File: src/rtl/injection_sweep_controller.sv
// Injection-rate sweep controller.
// Steps a traffic generator through NO_POINTS injection rates. Each point runs
// flush -> warm-up -> measure -> drain -> report. Packet count and latency sum
// are accumulated during measure and drain, and are handed out over a
// valid/ready report interface.
module injection_sweep_controller #(
   parameter int NO_POINTS     = 4,
   parameter int RATE_W        = 8,
   parameter int RATE_START    = 8,
   parameter int RATE_STEP     = 8,
   parameter int FLUSH_CYCLES  = 4,
   parameter int WARM_UP_TIME  = 2000,
   parameter int SIM_TIME      = 500000,
   parameter int DRAIN_TIMEOUT = 20000,
   parameter int CNT_W         = 32
) (
   input  logic              clk,
   input  logic              rs,
   input  logic              start,
   input  logic              busy,
   input  logic              pkt_rcv,
   input  logic [CNT_W-1:0]  lat_in,
   input  logic              report_ready,
   output logic              full_rs,
   output logic              inject_en,
   output logic [RATE_W-1:0] rate_code,
   output logic [2:0]        phase,
   output logic [7:0]        point_idx,
   output logic              report_valid,
   output logic [CNT_W-1:0]  report_pkts,
   output logic [CNT_W-1:0]  report_lat_sum,
   output logic [1:0]        report_flags,
   output logic              done
);

   typedef enum logic [2:0] {
      IDLE    = 3'd0,
      FLUSH   = 3'd1,
      WARMUP  = 3'd2,
      MEASURE = 3'd3,
      DRAIN   = 3'd4,
      REPORT  = 3'd5,
      DONE    = 3'd6
   } state_t;

   // Each phase counter runs from 0 up to its "last" value, so a phase lasts
   // exactly N cycles.
   localparam logic [CNT_W-1:0]  FLUSH_LAST = CNT_W'(FLUSH_CYCLES - 1);
   localparam logic [CNT_W-1:0]  WARM_LAST  = CNT_W'(WARM_UP_TIME - 1);
   localparam logic [CNT_W-1:0]  SIM_LAST   = CNT_W'(SIM_TIME - 1);
   localparam logic [CNT_W-1:0]  DRAIN_LAST = CNT_W'(DRAIN_TIMEOUT - 1);
   localparam logic [CNT_W-1:0]  CNT_ONE    = CNT_W'(1);
   localparam logic [7:0]        LAST_PT    = 8'(NO_POINTS - 1);
   localparam logic [RATE_W-1:0] RATE_START_C = RATE_W'(RATE_START);
   localparam logic [RATE_W-1:0] RATE_STEP_C  = RATE_W'(RATE_STEP);

   // Widening adds. The top bit is the carry used for saturation.
   function automatic logic [CNT_W:0] add_cnt(input logic [CNT_W-1:0] a,
                                              input logic [CNT_W-1:0] b);
      return {1'b0, a} + {1'b0, b};
   endfunction

   function automatic logic [CNT_W-1:0] sat_cnt(input logic [CNT_W:0] s);
      return s[CNT_W] ? '1 : s[CNT_W-1:0];
   endfunction

   function automatic logic [RATE_W-1:0] sat_rate_add(input logic [RATE_W-1:0] a,
                                                      input logic [RATE_W-1:0] b);
      logic [RATE_W:0] s;
      s = {1'b0, a} + {1'b0, b};
      return s[RATE_W] ? '1 : s[RATE_W-1:0];
   endfunction

   state_t              state_q;
   logic [CNT_W-1:0]    cnt_q;
   logic                full_rs_q;
   logic                inject_q;
   logic [RATE_W-1:0]   rate_q;
   logic [7:0]          pt_q;
   logic                valid_q;
   logic [CNT_W-1:0]    pkts_q;
   logic [CNT_W-1:0]    lat_q;
   logic [1:0]          flags_q;
   logic                done_q;

   logic [CNT_W:0]      lat_ext;
   logic [CNT_W-1:0]    lat_d;
   logic [CNT_W-1:0]    pkts_d;
   logic [RATE_W-1:0]   rate_d;
   logic                count_en;

   // Saturating accumulate and rate-step values for the next edge.
   always_comb begin
      lat_ext  = add_cnt(lat_q, lat_in);
      lat_d    = sat_cnt(lat_ext);
      pkts_d   = sat_cnt(add_cnt(pkts_q, CNT_ONE));
      rate_d   = sat_rate_add(rate_q, RATE_STEP_C);
      count_en = pkt_rcv && ((state_q == MEASURE) || (state_q == DRAIN));
   end

   // Sweep FSM with registered outputs and statistics accumulation.
   always_ff @(posedge clk) begin
      if (rs) begin
         state_q   <= IDLE;
         cnt_q     <= '0;
         full_rs_q <= 1'b0;
         inject_q  <= 1'b0;
         rate_q    <= RATE_START_C;
         pt_q      <= '0;
         valid_q   <= 1'b0;
         pkts_q    <= '0;
         lat_q     <= '0;
         flags_q   <= '0;
         done_q    <= 1'b0;
      end else begin
         if (count_en) begin
            pkts_q <= pkts_d;
            lat_q  <= lat_d;
            if (lat_ext[CNT_W]) flags_q[0] <= 1'b1;
         end
         case (state_q)
            IDLE, DONE: begin
               if (start) begin
                  state_q   <= FLUSH;
                  cnt_q     <= '0;
                  pt_q      <= '0;
                  done_q    <= 1'b0;
                  rate_q    <= RATE_START_C;
                  full_rs_q <= 1'b1;
               end
            end
            FLUSH: begin
               // Statistics start clean for every point.
               pkts_q  <= '0;
               lat_q   <= '0;
               flags_q <= '0;
               if (cnt_q == FLUSH_LAST) begin
                  state_q   <= WARMUP;
                  cnt_q     <= '0;
                  full_rs_q <= 1'b0;
                  inject_q  <= 1'b1;
               end else begin
                  cnt_q <= cnt_q + CNT_ONE;
               end
            end
            WARMUP: begin
               if (cnt_q == WARM_LAST) begin
                  state_q <= MEASURE;
                  cnt_q   <= '0;
               end else begin
                  cnt_q <= cnt_q + CNT_ONE;
               end
            end
            MEASURE: begin
               if (cnt_q == SIM_LAST) begin
                  state_q  <= DRAIN;
                  cnt_q    <= '0;
                  inject_q <= 1'b0;
               end else begin
                  cnt_q <= cnt_q + CNT_ONE;
               end
            end
            DRAIN: begin
               // An idle network wins over a timeout landing on the same cycle.
               if (!busy) begin
                  state_q <= REPORT;
                  cnt_q   <= '0;
                  valid_q <= 1'b1;
               end else if (cnt_q == DRAIN_LAST) begin
                  state_q    <= REPORT;
                  cnt_q      <= '0;
                  valid_q    <= 1'b1;
                  flags_q[1] <= 1'b1;
               end else begin
                  cnt_q <= cnt_q + CNT_ONE;
               end
            end
            REPORT: begin
               if (report_ready) begin
                  valid_q <= 1'b0;
                  if (flags_q[1] || (pt_q == LAST_PT)) begin
                     state_q <= DONE;
                     done_q  <= 1'b1;
                  end else begin
                     state_q   <= FLUSH;
                     cnt_q     <= '0;
                     pt_q      <= pt_q + 8'd1;
                     rate_q    <= rate_d;
                     full_rs_q <= 1'b1;
                  end
               end
            end
            default: begin
               state_q <= IDLE;
            end
         endcase
      end
   end

   assign full_rs        = full_rs_q;
   assign inject_en      = inject_q;
   assign rate_code      = rate_q;
   assign phase          = state_q;
   assign point_idx      = pt_q;
   assign report_valid   = valid_q;
   assign report_pkts    = pkts_q;
   assign report_lat_sum = lat_q;
   assign report_flags   = flags_q;
   assign done           = done_q;

endmodule

File: config.mk
export PLATFORM = ihp-sg13g2
export DESIGN_NAME = injection_sweep_controller
export DESIGN_NICKNAME = d
export VERILOG_FILES = /design/src/rtl/injection_sweep_controller.sv
export SDC_FILE = /design/constraint.sdc
export NUM_CORES = 1
export LEC_CHECK = 0
export BUFFER_PORTS_ARGS = -buffer_cell sg13g2_buf_2
export CAP_MARGIN = 30
export CORE_UTILIZATION = 51
export CTS_CLUSTER_SIZE = 5
export DETAILED_ROUTE_END_ITERATION = 8
export PLACE_DENSITY = 0.78
export SYNTH_ARGS = -nofsm -noshare
export SYNTH_HDL_FRONTEND = slang
export SYNTH_SLANG_ARGS = --single-unit
File: constraint.sdc
create_clock -name clk -period 4.94 [get_ports clk]
set_input_delay 0.988 -clock clk [delete_from_list [all_inputs] [get_ports clk]]
set_output_delay 0.988 -clock clk [all_outputs]
set_load 0.01 [all_outputs]
==> results of run 1 <==
power breakdown:
part           internal (W)  switching (W)
Combinational      0.000120       0.000252
Clock              0.000964       0.000379
Sequential          0.00134      0.0000200
per-stage QoR:
stage	hold WS, ns	setup WS (ns)
6_report	0.301	1.83
5_1_grt	0.327	1.57
4_1_cts	0.305	1.84
3_5_place_dp	0.298	1.47
3_3_place_gp	0.296	1.57
2_1_floorplan	0.273	2.13
worst min-delay path: cells and delay by family, from the launching register on:
family | cells | cell delay, ns
and+or+nand+nor | 1 | 0.04
DFF | 1 | 0.18
AOI/OAI and AO/OA | 1 | 0.05
cells in the final DEF, fill, tap and decap left out, types with 15 or more instances in the layout:
master    synthesis  final
nor3_1           33     33
o21ai_1          99     99
nand2b_1         24     24
nand4_1          24     24
xor2_1           31     31
and3_1           15     15
xnor2_1          35     35
nor4_1           15     15
tiehi             1    119
buf_2            14    126
dfrbpq_1        119    119
nor2b_1          16     16
nand3_1          37     37
nand2_1          69     69
a221oi_1         35     35
a21oi_1         104    104
and2_1           52     52
buf_8             8     33
buf_16            1     16
buf_1            52     48
or2_1            15     15
nor2_1          102    102
inv_1            43     52
cell families after synthesis:
logic type,count (synthesis),share of synthesized area [%]
xor+xnor,66,6.45
buf+inv,138,8.50
compound gates,271,18.5
simple gates,444,27.2
flops,119,39.2
other cells,1,0.0488
final cells by class:
cell class	instances	area (um2)	area share, %
clock buffer	49	1500	8.48
clock inverter	9	49.0	0.276
inverter	43	234	1.32
multi-input combinational	781	7760	43.8
sequential	119	5830	32.9
tie	119	864	4.87
timing repair buffer	174	1490	8.41
state kept, by name (all words and copies together) (netlist names), 2 cells and up:
signal          flops
cnt_q              32
phase               3
point_idx           8
rate_code           6
report_flags        2
report_lat_sum     32
report_pkts        32
cells in the mapped netlist (2+ instances only):
cell,number,area [um2]
nor3_2,7,114
buf_1,52,377
nor3_1,33,299
nand3b_1,10,127
dfrbpq_1,119,5830
nor2_1,102,740
or4_1,4,58.1
a21o_1,14,178
nor4_2,2,43.5
a22oi_1,13,141
nand4_1,24,261
o21ai_1,99,898
and3_1,15,191
nand2_1,69,501
and2_1,52,472
buf_4,20,290
a21oi_2,5,72.6
nor2_2,6,65.3
xnor2_1,35,508
nand3_1,37,336
xor2_1,31,450
a21oi_1,104,943
inv_1,43,234
or2_1,15,136
or3_1,4,50.8
nor2b_1,16,145
buf_8,8,189
nand2b_1,24,218
and4_1,8,116
a221oi_1,35,508
nor4_1,15,163
buf_2,14,127
worst max path at each step:
stage | start | endpoint | depth (start not counted)
floorplan | lat_in[16] | report_lat_sum[28] | 17
global placement | lat_in[0] | report_lat_sum[11] | 14
detailed placement | lat_in[0] | report_lat_sum[7] | 14
CTS | lat_in[0] | report_lat_sum[7] | 14
global route | lat_in[0] | report_lat_sum[16] | 14
finish | lat_in[0] | report_lat_sum[6] | 14
layer usage:
layer / vias to the layer above / wire, um
Metal5: - / 25
Metal1: 4081 / -
Metal2: 3430 / 15600
Metal4: 4 / 733
Metal3: 144 / 12700
==> results.py, run 1 <==
metrics = {
    "setup_path": {
        "crit_chain": "buf_2, nand2_2, o21ai_1, a21oi_2, nor3_2, or4_1, nand4_1, nand3_1, nand4_1, a21oi_2, nor3_2, buf_1, buf_1, a221oi_1",
        "cpMaxStageDelayCell": "nand4_1",
        "path_class": "in2reg",
        "rr_startpoint": "report_lat_sum[12]",
        "worst-path-max-fanout": 8,
        "reg2reg_to": "report_lat_sum[6]",
        "worstPathRequired_ns": 5.17,
        "arrival_ns": 3.35,
        "crit_family": "simple AND/OR/NAND/NOR gates",
        "worst-path-buf-inv": 3,
        "start_kind": "input port",
        "end_kind": "flop",
        "reg2reg_depth": 14,
        "max_stage_delay_ns": 0.33,
        "reg2reg_setup_slack_ns": 2.19,
    },
    "floorplanning": {
        "start_util_pct": 52.4,
        "die_area_mm2": 0.0423,
        "pin_count": 127,
        "die_y_um": 206,
        "core_area_mm2": 0.0283,
        "die-width_um": 206,
        "taps": 0,
        "rows": 44,
    },
    "layout": {
        "antenna_cells": 0,
        "fillerInstances": 1509,
        "drive_gt1_share_pct": 15.2,
        "area_growth_pct": 19.3,
        "finalNetCount": 1325,
        "stdcell_area_mm2": 0.0177,
        "postLayoutCoreUtil_pct": 62.6,
        "instances_no_fill": 1294,
    },
    "routing": {
        "ant_nets": 0,
        "via_count": 7659,
        "drt-vias-per-instance": 5.92,
        "dr.pass1.iters": 4,
        "post_drt_wl_per_cell_um": 22.4,
        "drt-total-wl_um": 29000,
        "drcViolationCount": 0,
        "drt_iter0_markers": 383,
    },
    "yosys": {
        "synth_flop_cell": "dfrbpq_1",
        "synth.avg_cell_area_um2": 14.3,
        "ys_warn_count": 1,
        "yosysSeqAreaShare_pct": 39.2,
        "yosysUniqueCellTypes": 36,
        "syn_inst": 1039,
        "netlist_area_mm2": 0.0149,
        "synth-seq-cells": 119,
    },
    "min_path": {
        "worstHoldEndpoint": "cnt_q[11]",
        "hold_path_class": "reg2reg",
        "worstHoldStart": "cnt_q[11]",
        "hold_depth": 2,
    },
    "power_and_ir_drop": {
        "p_total_w": 0.00307,
        "p_per_area_mw_per_mm2": 173,
        "vdd_ir_drop_max_mv": 3.43,
        "p_leak_nw": 760,
    },
    "global_route": {
        "grt_pass1_vias": 7618,
        "busiest_layer": "Metal2",
        "grt_max_degree": 17,
        "grtUsagemetal2_pct": 22.8,
        "grt_overflow_total": 0,
        "antenna_found_initial": 0,
        "grt_first_pass_wirelength_um": 46400,
        "grt_use_metal4_pct": 0.168,
        "track_usage_pct": 9.07,
        "use_metal3_pct": 14.3,
    },
    "placed_design": {
        "placed_area_mm2": 0.0162,
        "place_inst": 1236,
        "routabilityCongestion": 0.536,
        "dp_hpwl_um": 22200,
        "portBuffers": 126,
    },
    "timing": {
        "worst_pin_slew_ns": 0.480,
        "drv_slew": 0,
        "fin_crit_sh_pct": 63.0,
        "finalHoldViolCount": 0,
        "max_slew_margin_pct": 80.9,
        "finalCriticalPeriod_ns": 3.11,
        "drv_fanout": 1,
        "maxClockFrequency_mhz": 321,
        "setup_viol": 0,
        "rsz0062_at_grt": "false",
        "tns_ns": 0,
        "clock_skew_ns": 0.0299,
    },
    "clock_network": {
        "clock_path_buffers": 3,
        "htreeDepth": 5,
        "cts-root-buf": "buf_8",
        "cts_hold_buf": 0,
        "cts.sinks": 119,
        "cts_setup_buffers": 0,
        "clk_latency_ns": 0.38,
        "clk_pin_slew_worst_paths_ns": 0.02,
        "cts_tree": "done",
        "cts_resized": 0,
        "numCtsBuffers": 49,
    },
    "status": {
        "outcome": "finished with violations",
        "violations": "max-fanout violations",
    },
    "run": {
        "cap_violations": 0,
    },
}
No activity file was read; power rests on OpenSTA's default activity.
==> run 2: changes to the inputs <==
Clock period 4.94 ns to 3 ns, I/O delays scaled along.
==> run 2 against run 1 <==
The run still ends with max-fanout violations unresolved. First-iteration DRC count increased by 15%. Die area unchanged. Hold slack got worse by 0.0083 ns. Sequential share of layout area fell by 0.051 points. Critical endpoint unchanged.
==> results.py, run 2 (synthesized netlist as in run 1, its figures left out) <==
metrics = {
    "layout": {
        "finalNetCount": 1328,
        "mostFrequentLayoutCells": "buf_2 (129), dfrbpq_1 (119), tiehi (119)",
        "drive_gt1_share_pct": 15.4,
        "fillerInstances": 1487,
        "postLayoutCoreUtil_pct": 62.7,
        "final_common_cell": "buf_2",
        "area_growth_pct": 19.5,
        "stdcell_area_mm2": 0.0178,
        "antenna_cells": 0,
        "instances_no_fill": 1297,
    },
    "timing": {
        "worst_pin_slew_ns": 0.419,
        "tns_ns": 0,
        "fin_crit_sh_pct": 83.2,
        "holdWs_ns": 0.293,
        "finalHoldViolCount": 0,
        "drv_slew": 0,
        "setup_viol": 0,
        "rsz0062_at_grt": "false",
        "maxClockFrequency_mhz": 401,
        "drv_fanout": 1,
        "max_slew_margin_pct": 83.3,
        "clock_skew_ns": 0.0167,
        "finalCriticalPeriod_ns": 2.49,
    },
    "placed_design": {
        "place_inst": 1239,
        "portBuffers": 126,
        "dp_hpwl_um": 22100,
        "routabilityCongestion": 0.534,
        "placed_area_mm2": 0.0162,
    },
    "clock_network": {
        "cts_hold_buf": 0,
        "cts_setup_buffers": 0,
        "htreeDepth": 5,
        "numCtsBuffers": 49,
        "cts_resized": 0,
        "cts_tree": "done",
        "clk_pin_slew_worst_paths_ns": 0.02,
        "clk_latency_ns": 0.37,
        "cts.sinks": 119,
        "clock_path_buffers": 3,
        "cts-root-buf": "buf_8",
    },
    "power_and_ir_drop": {
        "vdd_ir_drop_max_mv": 4.84,
        "p_leak_nw": 761,
        "p_per_area_mw_per_mm2": 285,
    },
    "min_path": {
        "hold_path_class": "reg2reg",
    },
    "floorplanning": {
        "die_y_um": 206,
        "core_area_mm2": 0.0283,
        "start_util_pct": 52.4,
        "taps": 0,
        "die_area_mm2": 0.0423,
        "pin_count": 127,
        "rows": 44,
        "die-width_um": 206,
    },
    "setup_path": {
        "end_kind": "flop",
        "start_kind": "input port",
        "worstPathRequired_ns": 3.22,
        "crit_chain": "buf_2, nand2_2, o21ai_1, a21oi_2, nor3_2, or4_1, nand4_1, a22oi_1, nor3_1, a21oi_2, nor3_2, buf_2, buf_1, a221oi_1",
        "worst-path-max-fanout": 8,
        "cpMaxStageDelayCell": "nand4_1",
        "path_class": "in2reg",
        "arrival_ns": 2.71,
        "max_stage_delay_ns": 0.28,
    },
    "routing": {
        "ant_nets": 0,
        "drt-vias-per-instance": 5.99,
        "post_drt_wl_per_cell_um": 22.3,
        "drt_iter0_markers": 442,
        "via_count": 7770,
        "dr.pass1.iters": 4,
        "drt-total-wl_um": 28900,
        "drcViolationCount": 0,
    },
    "global_route": {
        "grt_max_degree": 17,
        "track_usage_pct": 9.06,
        "grt_first_pass_wirelength_um": 46300,
        "grt_pass1_vias": 7635,
        "grt_overflow_total": 0,
        "antenna_found_initial": 0,
    },
    "run": {
        "cap_violations": 0,
    },
    "status": {
        "violations": "max-fanout violations",
        "outcome": "finished with violations",
    },
}
run 2: cell types whose count changed in the layout (fill, tap and decap cells not counted), sizes merged:
cell	delta
buf	+3
run 2: per-layer routing:
metal / vias up / GRT usage, % / wire length, um
Metal5: - / 0 / 0
Metal4: 0 / 0.199 / 975
Metal3: 203 / 14.0 / 12700
Metal2: 3484 / 23.0 / 15200
Metal1: 4083 / - / -
run 2: area by class of cell:
type	count	area, um2	area share [%]
multi-input cells	781	7760	43.7
clock buffers	49	1500	8.47
inverters	43	234	1.32
clock inverters	9	49.0	0.276
repair buffers	177	1520	8.55
tie cells	119	864	4.86
flip-flops and latches	119	5830	32.8
run 2: power breakdown:
part           total, W  switching (W)  internal, W
sequential      0.00223      0.0000306      0.00220
clock           0.00222       0.000631      0.00159
combinational  0.000612       0.000414     0.000198
run 2: worst max-delay path, delay by kind of cell:
kind	cells	cell delay (ns)
buffers and inverters	3	0.33
AND/OR/NAND/NOR	6	0.85
AO/OA/AOI/OAI	5	0.92
run 2: per-stage QoR:
stage | setup slack (ns) | total power [W]
2_1_floorplan | 0.577 | 0.00271
3_3_place_gp | 0.233 | 0.00284
3_5_place_dp | 0.124 | 0.00285
4_1_cts | 0.522 | 0.00507
5_1_grt | 0.263 | 0.00525
6_report | 0.505 | 0.00506
run 2: worst paths after layout:
check / from / to / slack (ns) / depth (start not counted)
setup / recovery: lat_in[0] / report_lat_sum[6] / 0.51 / 14
hold / removal: report_flags[0] / report_flags[0] / 0.29 / 2
hold reg to reg: report_flags[0] / report_flags[0] / 0.29 / 2
setup reg to reg: report_lat_sum[1] / report_lat_sum[6] / 0.56 / 13
==> run 3: changes to the inputs <==
Settings changed: ABC_AREA set to 1, PLACE_DENSITY 0.78 to 0.82.
Clock period 3 ns to 2.1 ns, I/O delays scaled along.
==> run 3 against run 2 <==
The run ends with max-fanout violations, negative setup slack unresolved. Clock skew is 0.0028 ns higher. Routed wire length is 59% higher. Clock power is 49% higher. Area after synthesis is 9.0% lower. Combinational power grew to 3.2 times the previous value. Global-route usage is 4.3 points higher. Synthesized cell count is 4.0% lower. Critical path depth is 25 higher. Cell area is 16% higher. Register-to-register slack worse by 1.6 ns. Highest routed layer is now Metal5.
==> results.py, run 3 <==
metrics = {
    "status": {
        "outcome": "finished with violations",
        "violations": "max-fanout violations, negative setup slack",
    },
    "clock_network": {
        "cts.sinks": 119,
        "clock_path_buffers": 3,
        "cts-root-buf": "buf_8",
        "clk_pin_slew_worst_paths_ns": 0.03,
        "numCtsBuffers": 49,
        "htreeDepth": 5,
        "clk_latency_ns": 0.38,
        "cts_tree": "done",
    },
    "yosys": {
        "yosysUniqueCellTypes": 33,
        "synth_flop_cell": "dfrbpq_1",
        "synth_area_leaders": "dfrbpq_1 (43%), nor2_1 (8.1%), nand2_1 (7.4%), inv_1 (5.3%), o21ai_1 (5.2%)",
        "yosysTopAreaCellShare_pct": 43.1,
        "yosysSeqAreaShare_pct": 43.1,
        "syn_inst": 997,
        "ys_warn_count": 1,
        "synthTopCellsByCount": "nor2_1 (151), nand2_1 (137), inv_1 (132), dfrbpq_1 (119), o21ai_1 (78)",
        "synth_area_leader_cell": "dfrbpq_1",
        "yosysMostFrequentCell": "nor2_1",
        "netlist_area_mm2": 0.0135,
        "synth-seq-cells": 119,
        "synth.avg_cell_area_um2": 13.6,
    },
    "layout": {
        "antenna_cells": 0,
        "final_common_cell": "buf_1",
        "postLayoutCoreUtil_pct": 80.0,
        "fillerInstances": 867,
        "drive_gt1_share_pct": 23.3,
        "stdcell_area_mm2": 0.0206,
        "mostFrequentLayoutCells": "buf_1 (399), buf_2 (141), inv_1 (127)",
        "finalNetCount": 1725,
        "area_growth_pct": 52.5,
    },
    "power_and_ir_drop": {
        "swShare_pct": 27.6,
        "p_leak_nw": 517,
        "internal_power_w": 0.00634,
        "vdd_ir_drop_max_mv": 13.4,
        "pwr-share-comb_pct": 22.5,
        "p_switching_w": 0.00241,
        "p_seq_share_pct": 39.7,
        "clkPwrFrac_pct": 37.8,
        "p_per_area_mw_per_mm2": 425,
    },
    "timing": {
        "clock_skew_ns": 0.0194,
        "maxClockFrequency_mhz": 317,
        "worst_pin_slew_ns": 0.518,
        "drv_slew": 0,
        "drv_fanout": 1,
        "setup_viol": 79,
        "finalCriticalPeriod_ns": 3.15,
        "rsz0062_at_grt": "true",
        "setup_ws_ns": -1.05,
        "max_slew_margin_pct": 79.4,
        "finalHoldViolCount": 0,
        "fin_crit_sh_pct": 150,
    },
    "routing": {
        "drt-vias-per-instance": 6.09,
        "drt-total-wl_um": 45900,
        "ant_nets": 0,
        "via_count": 10300,
        "drt_iter0_markers": 1136,
        "post_drt_wl_per_cell_um": 27.1,
        "dr.pass1.iters": 6,
        "drcViolationCount": 0,
    },
    "placed_design": {
        "placed_area_mm2": 0.0167,
        "dp_hpwl_um": 22400,
        "routabilityCongestion": 0.527,
        "portBuffers": 126,
    },
    "floorplanning": {
        "taps": 0,
        "start_util_pct": 52.5,
        "core_area_mm2": 0.0258,
        "die_y_um": 198,
        "die_area_mm2": 0.0391,
        "rows": 42,
        "pin_count": 127,
        "die-width_um": 198,
    },
    "global_route": {
        "grt_overflow_total": 0,
        "busiest_layer": "Metal2",
        "use_metal3_pct": 17.0,
        "grtUsagemetal2_pct": 36.3,
        "grt_first_pass_wirelength_um": 61000,
        "antenna_found_initial": 0,
        "grt_pass1_vias": 9079,
        "track_usage_pct": 13.4,
        "grt_use_metal4_pct": 2.60,
        "grt_max_degree": 17,
    },
    "setup_path": {
        "start_kind": "flop",
        "arrival_ns": 3.38,
        "path_class": "reg2reg",
        "worst-path-max-fanout": 3,
        "max_stage_delay_ns": 0.20,
        "critPathMostFrequentCell": "buf_1",
        "end_kind": "flop",
        "cpMaxStageDelayCell": "dfrbpq_2",
        "worstPathRequired_ns": 2.33,
    },
    "run": {
        "cap_violations": 0,
    },
    "min_path": {
        "hold_path_class": "reg2reg",
    },
}
[run 3: changes by cell type after synthesis, sizes merged, moves of 10 or more]
cell,change
inv,+93
nand2,+87
buf,-64
nor2,+57
and2,-49
a221oi,-31
a21oi,-23
o21ai,-21
xor2,-17
and3,-15
nand2b,-12
nand4,-12
a21o,-11
a22oi,-10
[run 3: area by class of cell]
| class | count | area [um2] | area share, % |
|---|---|---|---|
| clock buffers | 51 | 1520 | 7.37 |
| clock inverters | 9 | 49.0 | 0.238 |
| inverters | 136 | 777 | 3.77 |
| multi-input cells | 710 | 7010 | 34.0 |
| flip-flops and latches | 119 | 5840 | 28.3 |
| tie cells | 119 | 864 | 4.19 |
| repair buffers | 552 | 4560 | 22.1 |
[run 3: power by group through the flow]
stage	clock [W]	combinational [W]	sequential (W)
floorplan	0	0.000962	0.00349
global placement	0	0.00154	0.00347
detailed placement	0	0.00158	0.00348
CTS	0.00322	0.00171	0.00346
global route	0.00342	0.00213	0.00348
finish	0.00331	0.00197	0.00347
[run 3: final timing paths]
path | depth (start not counted) | startpoint | slack [ns] | to
worst max-delay path | 39 | phase[1] | -1.05 | report_pkts[2]
worst min-delay path | 2 | inject_en | 0.30 | inject_en
worst max register to register | 39 | phase[1] | -1.05 | report_pkts[2]
worst min register to register | 2 | inject_en | 0.30 | inject_en
[run 3: layer usage]
| metal | up-vias | wire length (um) |
|---|---|---|
| Metal1 | 4584 | - |
| Metal4 | 21 | 8080 |
| Metal3 | 987 | 16100 |
| Metal5 | - | 60 |
| Metal2 | 4736 | 21700 |
[run 3: cell families after synthesis]
| kind of cell | count (synthesis) | share of synthesized area [%] |
|---|---|---|
| flip-flops | 119 | 43.1 |
| other | 1 | 0.0537 |
| AO/OA/AOI/OAI | 175 | 12.9 |
| AND/OR/NAND/NOR | 481 | 29.9 |
| buffers and inverters | 167 | 8.23 |
| XOR/XNOR | 54 | 5.80 |
[run 3: per-stage QoR]
stage | setup slack (ns) | setup TNS [ns] | cells | hold WS, ns | power, W
after global routing | -1.23 | -78.58 | 1696 | 0.322 | 0.00903
after global placement | -0.581 | -33.76 | 1395 | 0.287 | 0.00501
after detailed placement | -0.693 | -40.28 | 1395 | 0.292 | 0.00505
after floorplan | -0.663 | -35.46 | 1115 | 0.281 | 0.00445
after CTS | -0.679 | -31.46 | 1665 | 0.296 | 0.00839
final | -1.05 | -64.16 | 1696 | 0.300 | 0.00876
[run 3: what timing repair did]
action,4_1_cts,5_1_grt
hold buffers,0,0
pin swaps,25,45
setup endpoints to repair,70,90
resized for setup,35,77
setup buffers,215,94
[run 3: worst max-delay path: cells and delay by family, from the launching register on]
family	cells	cell delay (ns)
buffers and inverters	31	2.19
flip-flops	1	0.20
AND/OR/NAND/NOR	5	0.37
AO/OA/AOI/OAI	2	0.14
XOR/XNOR	1	0.12
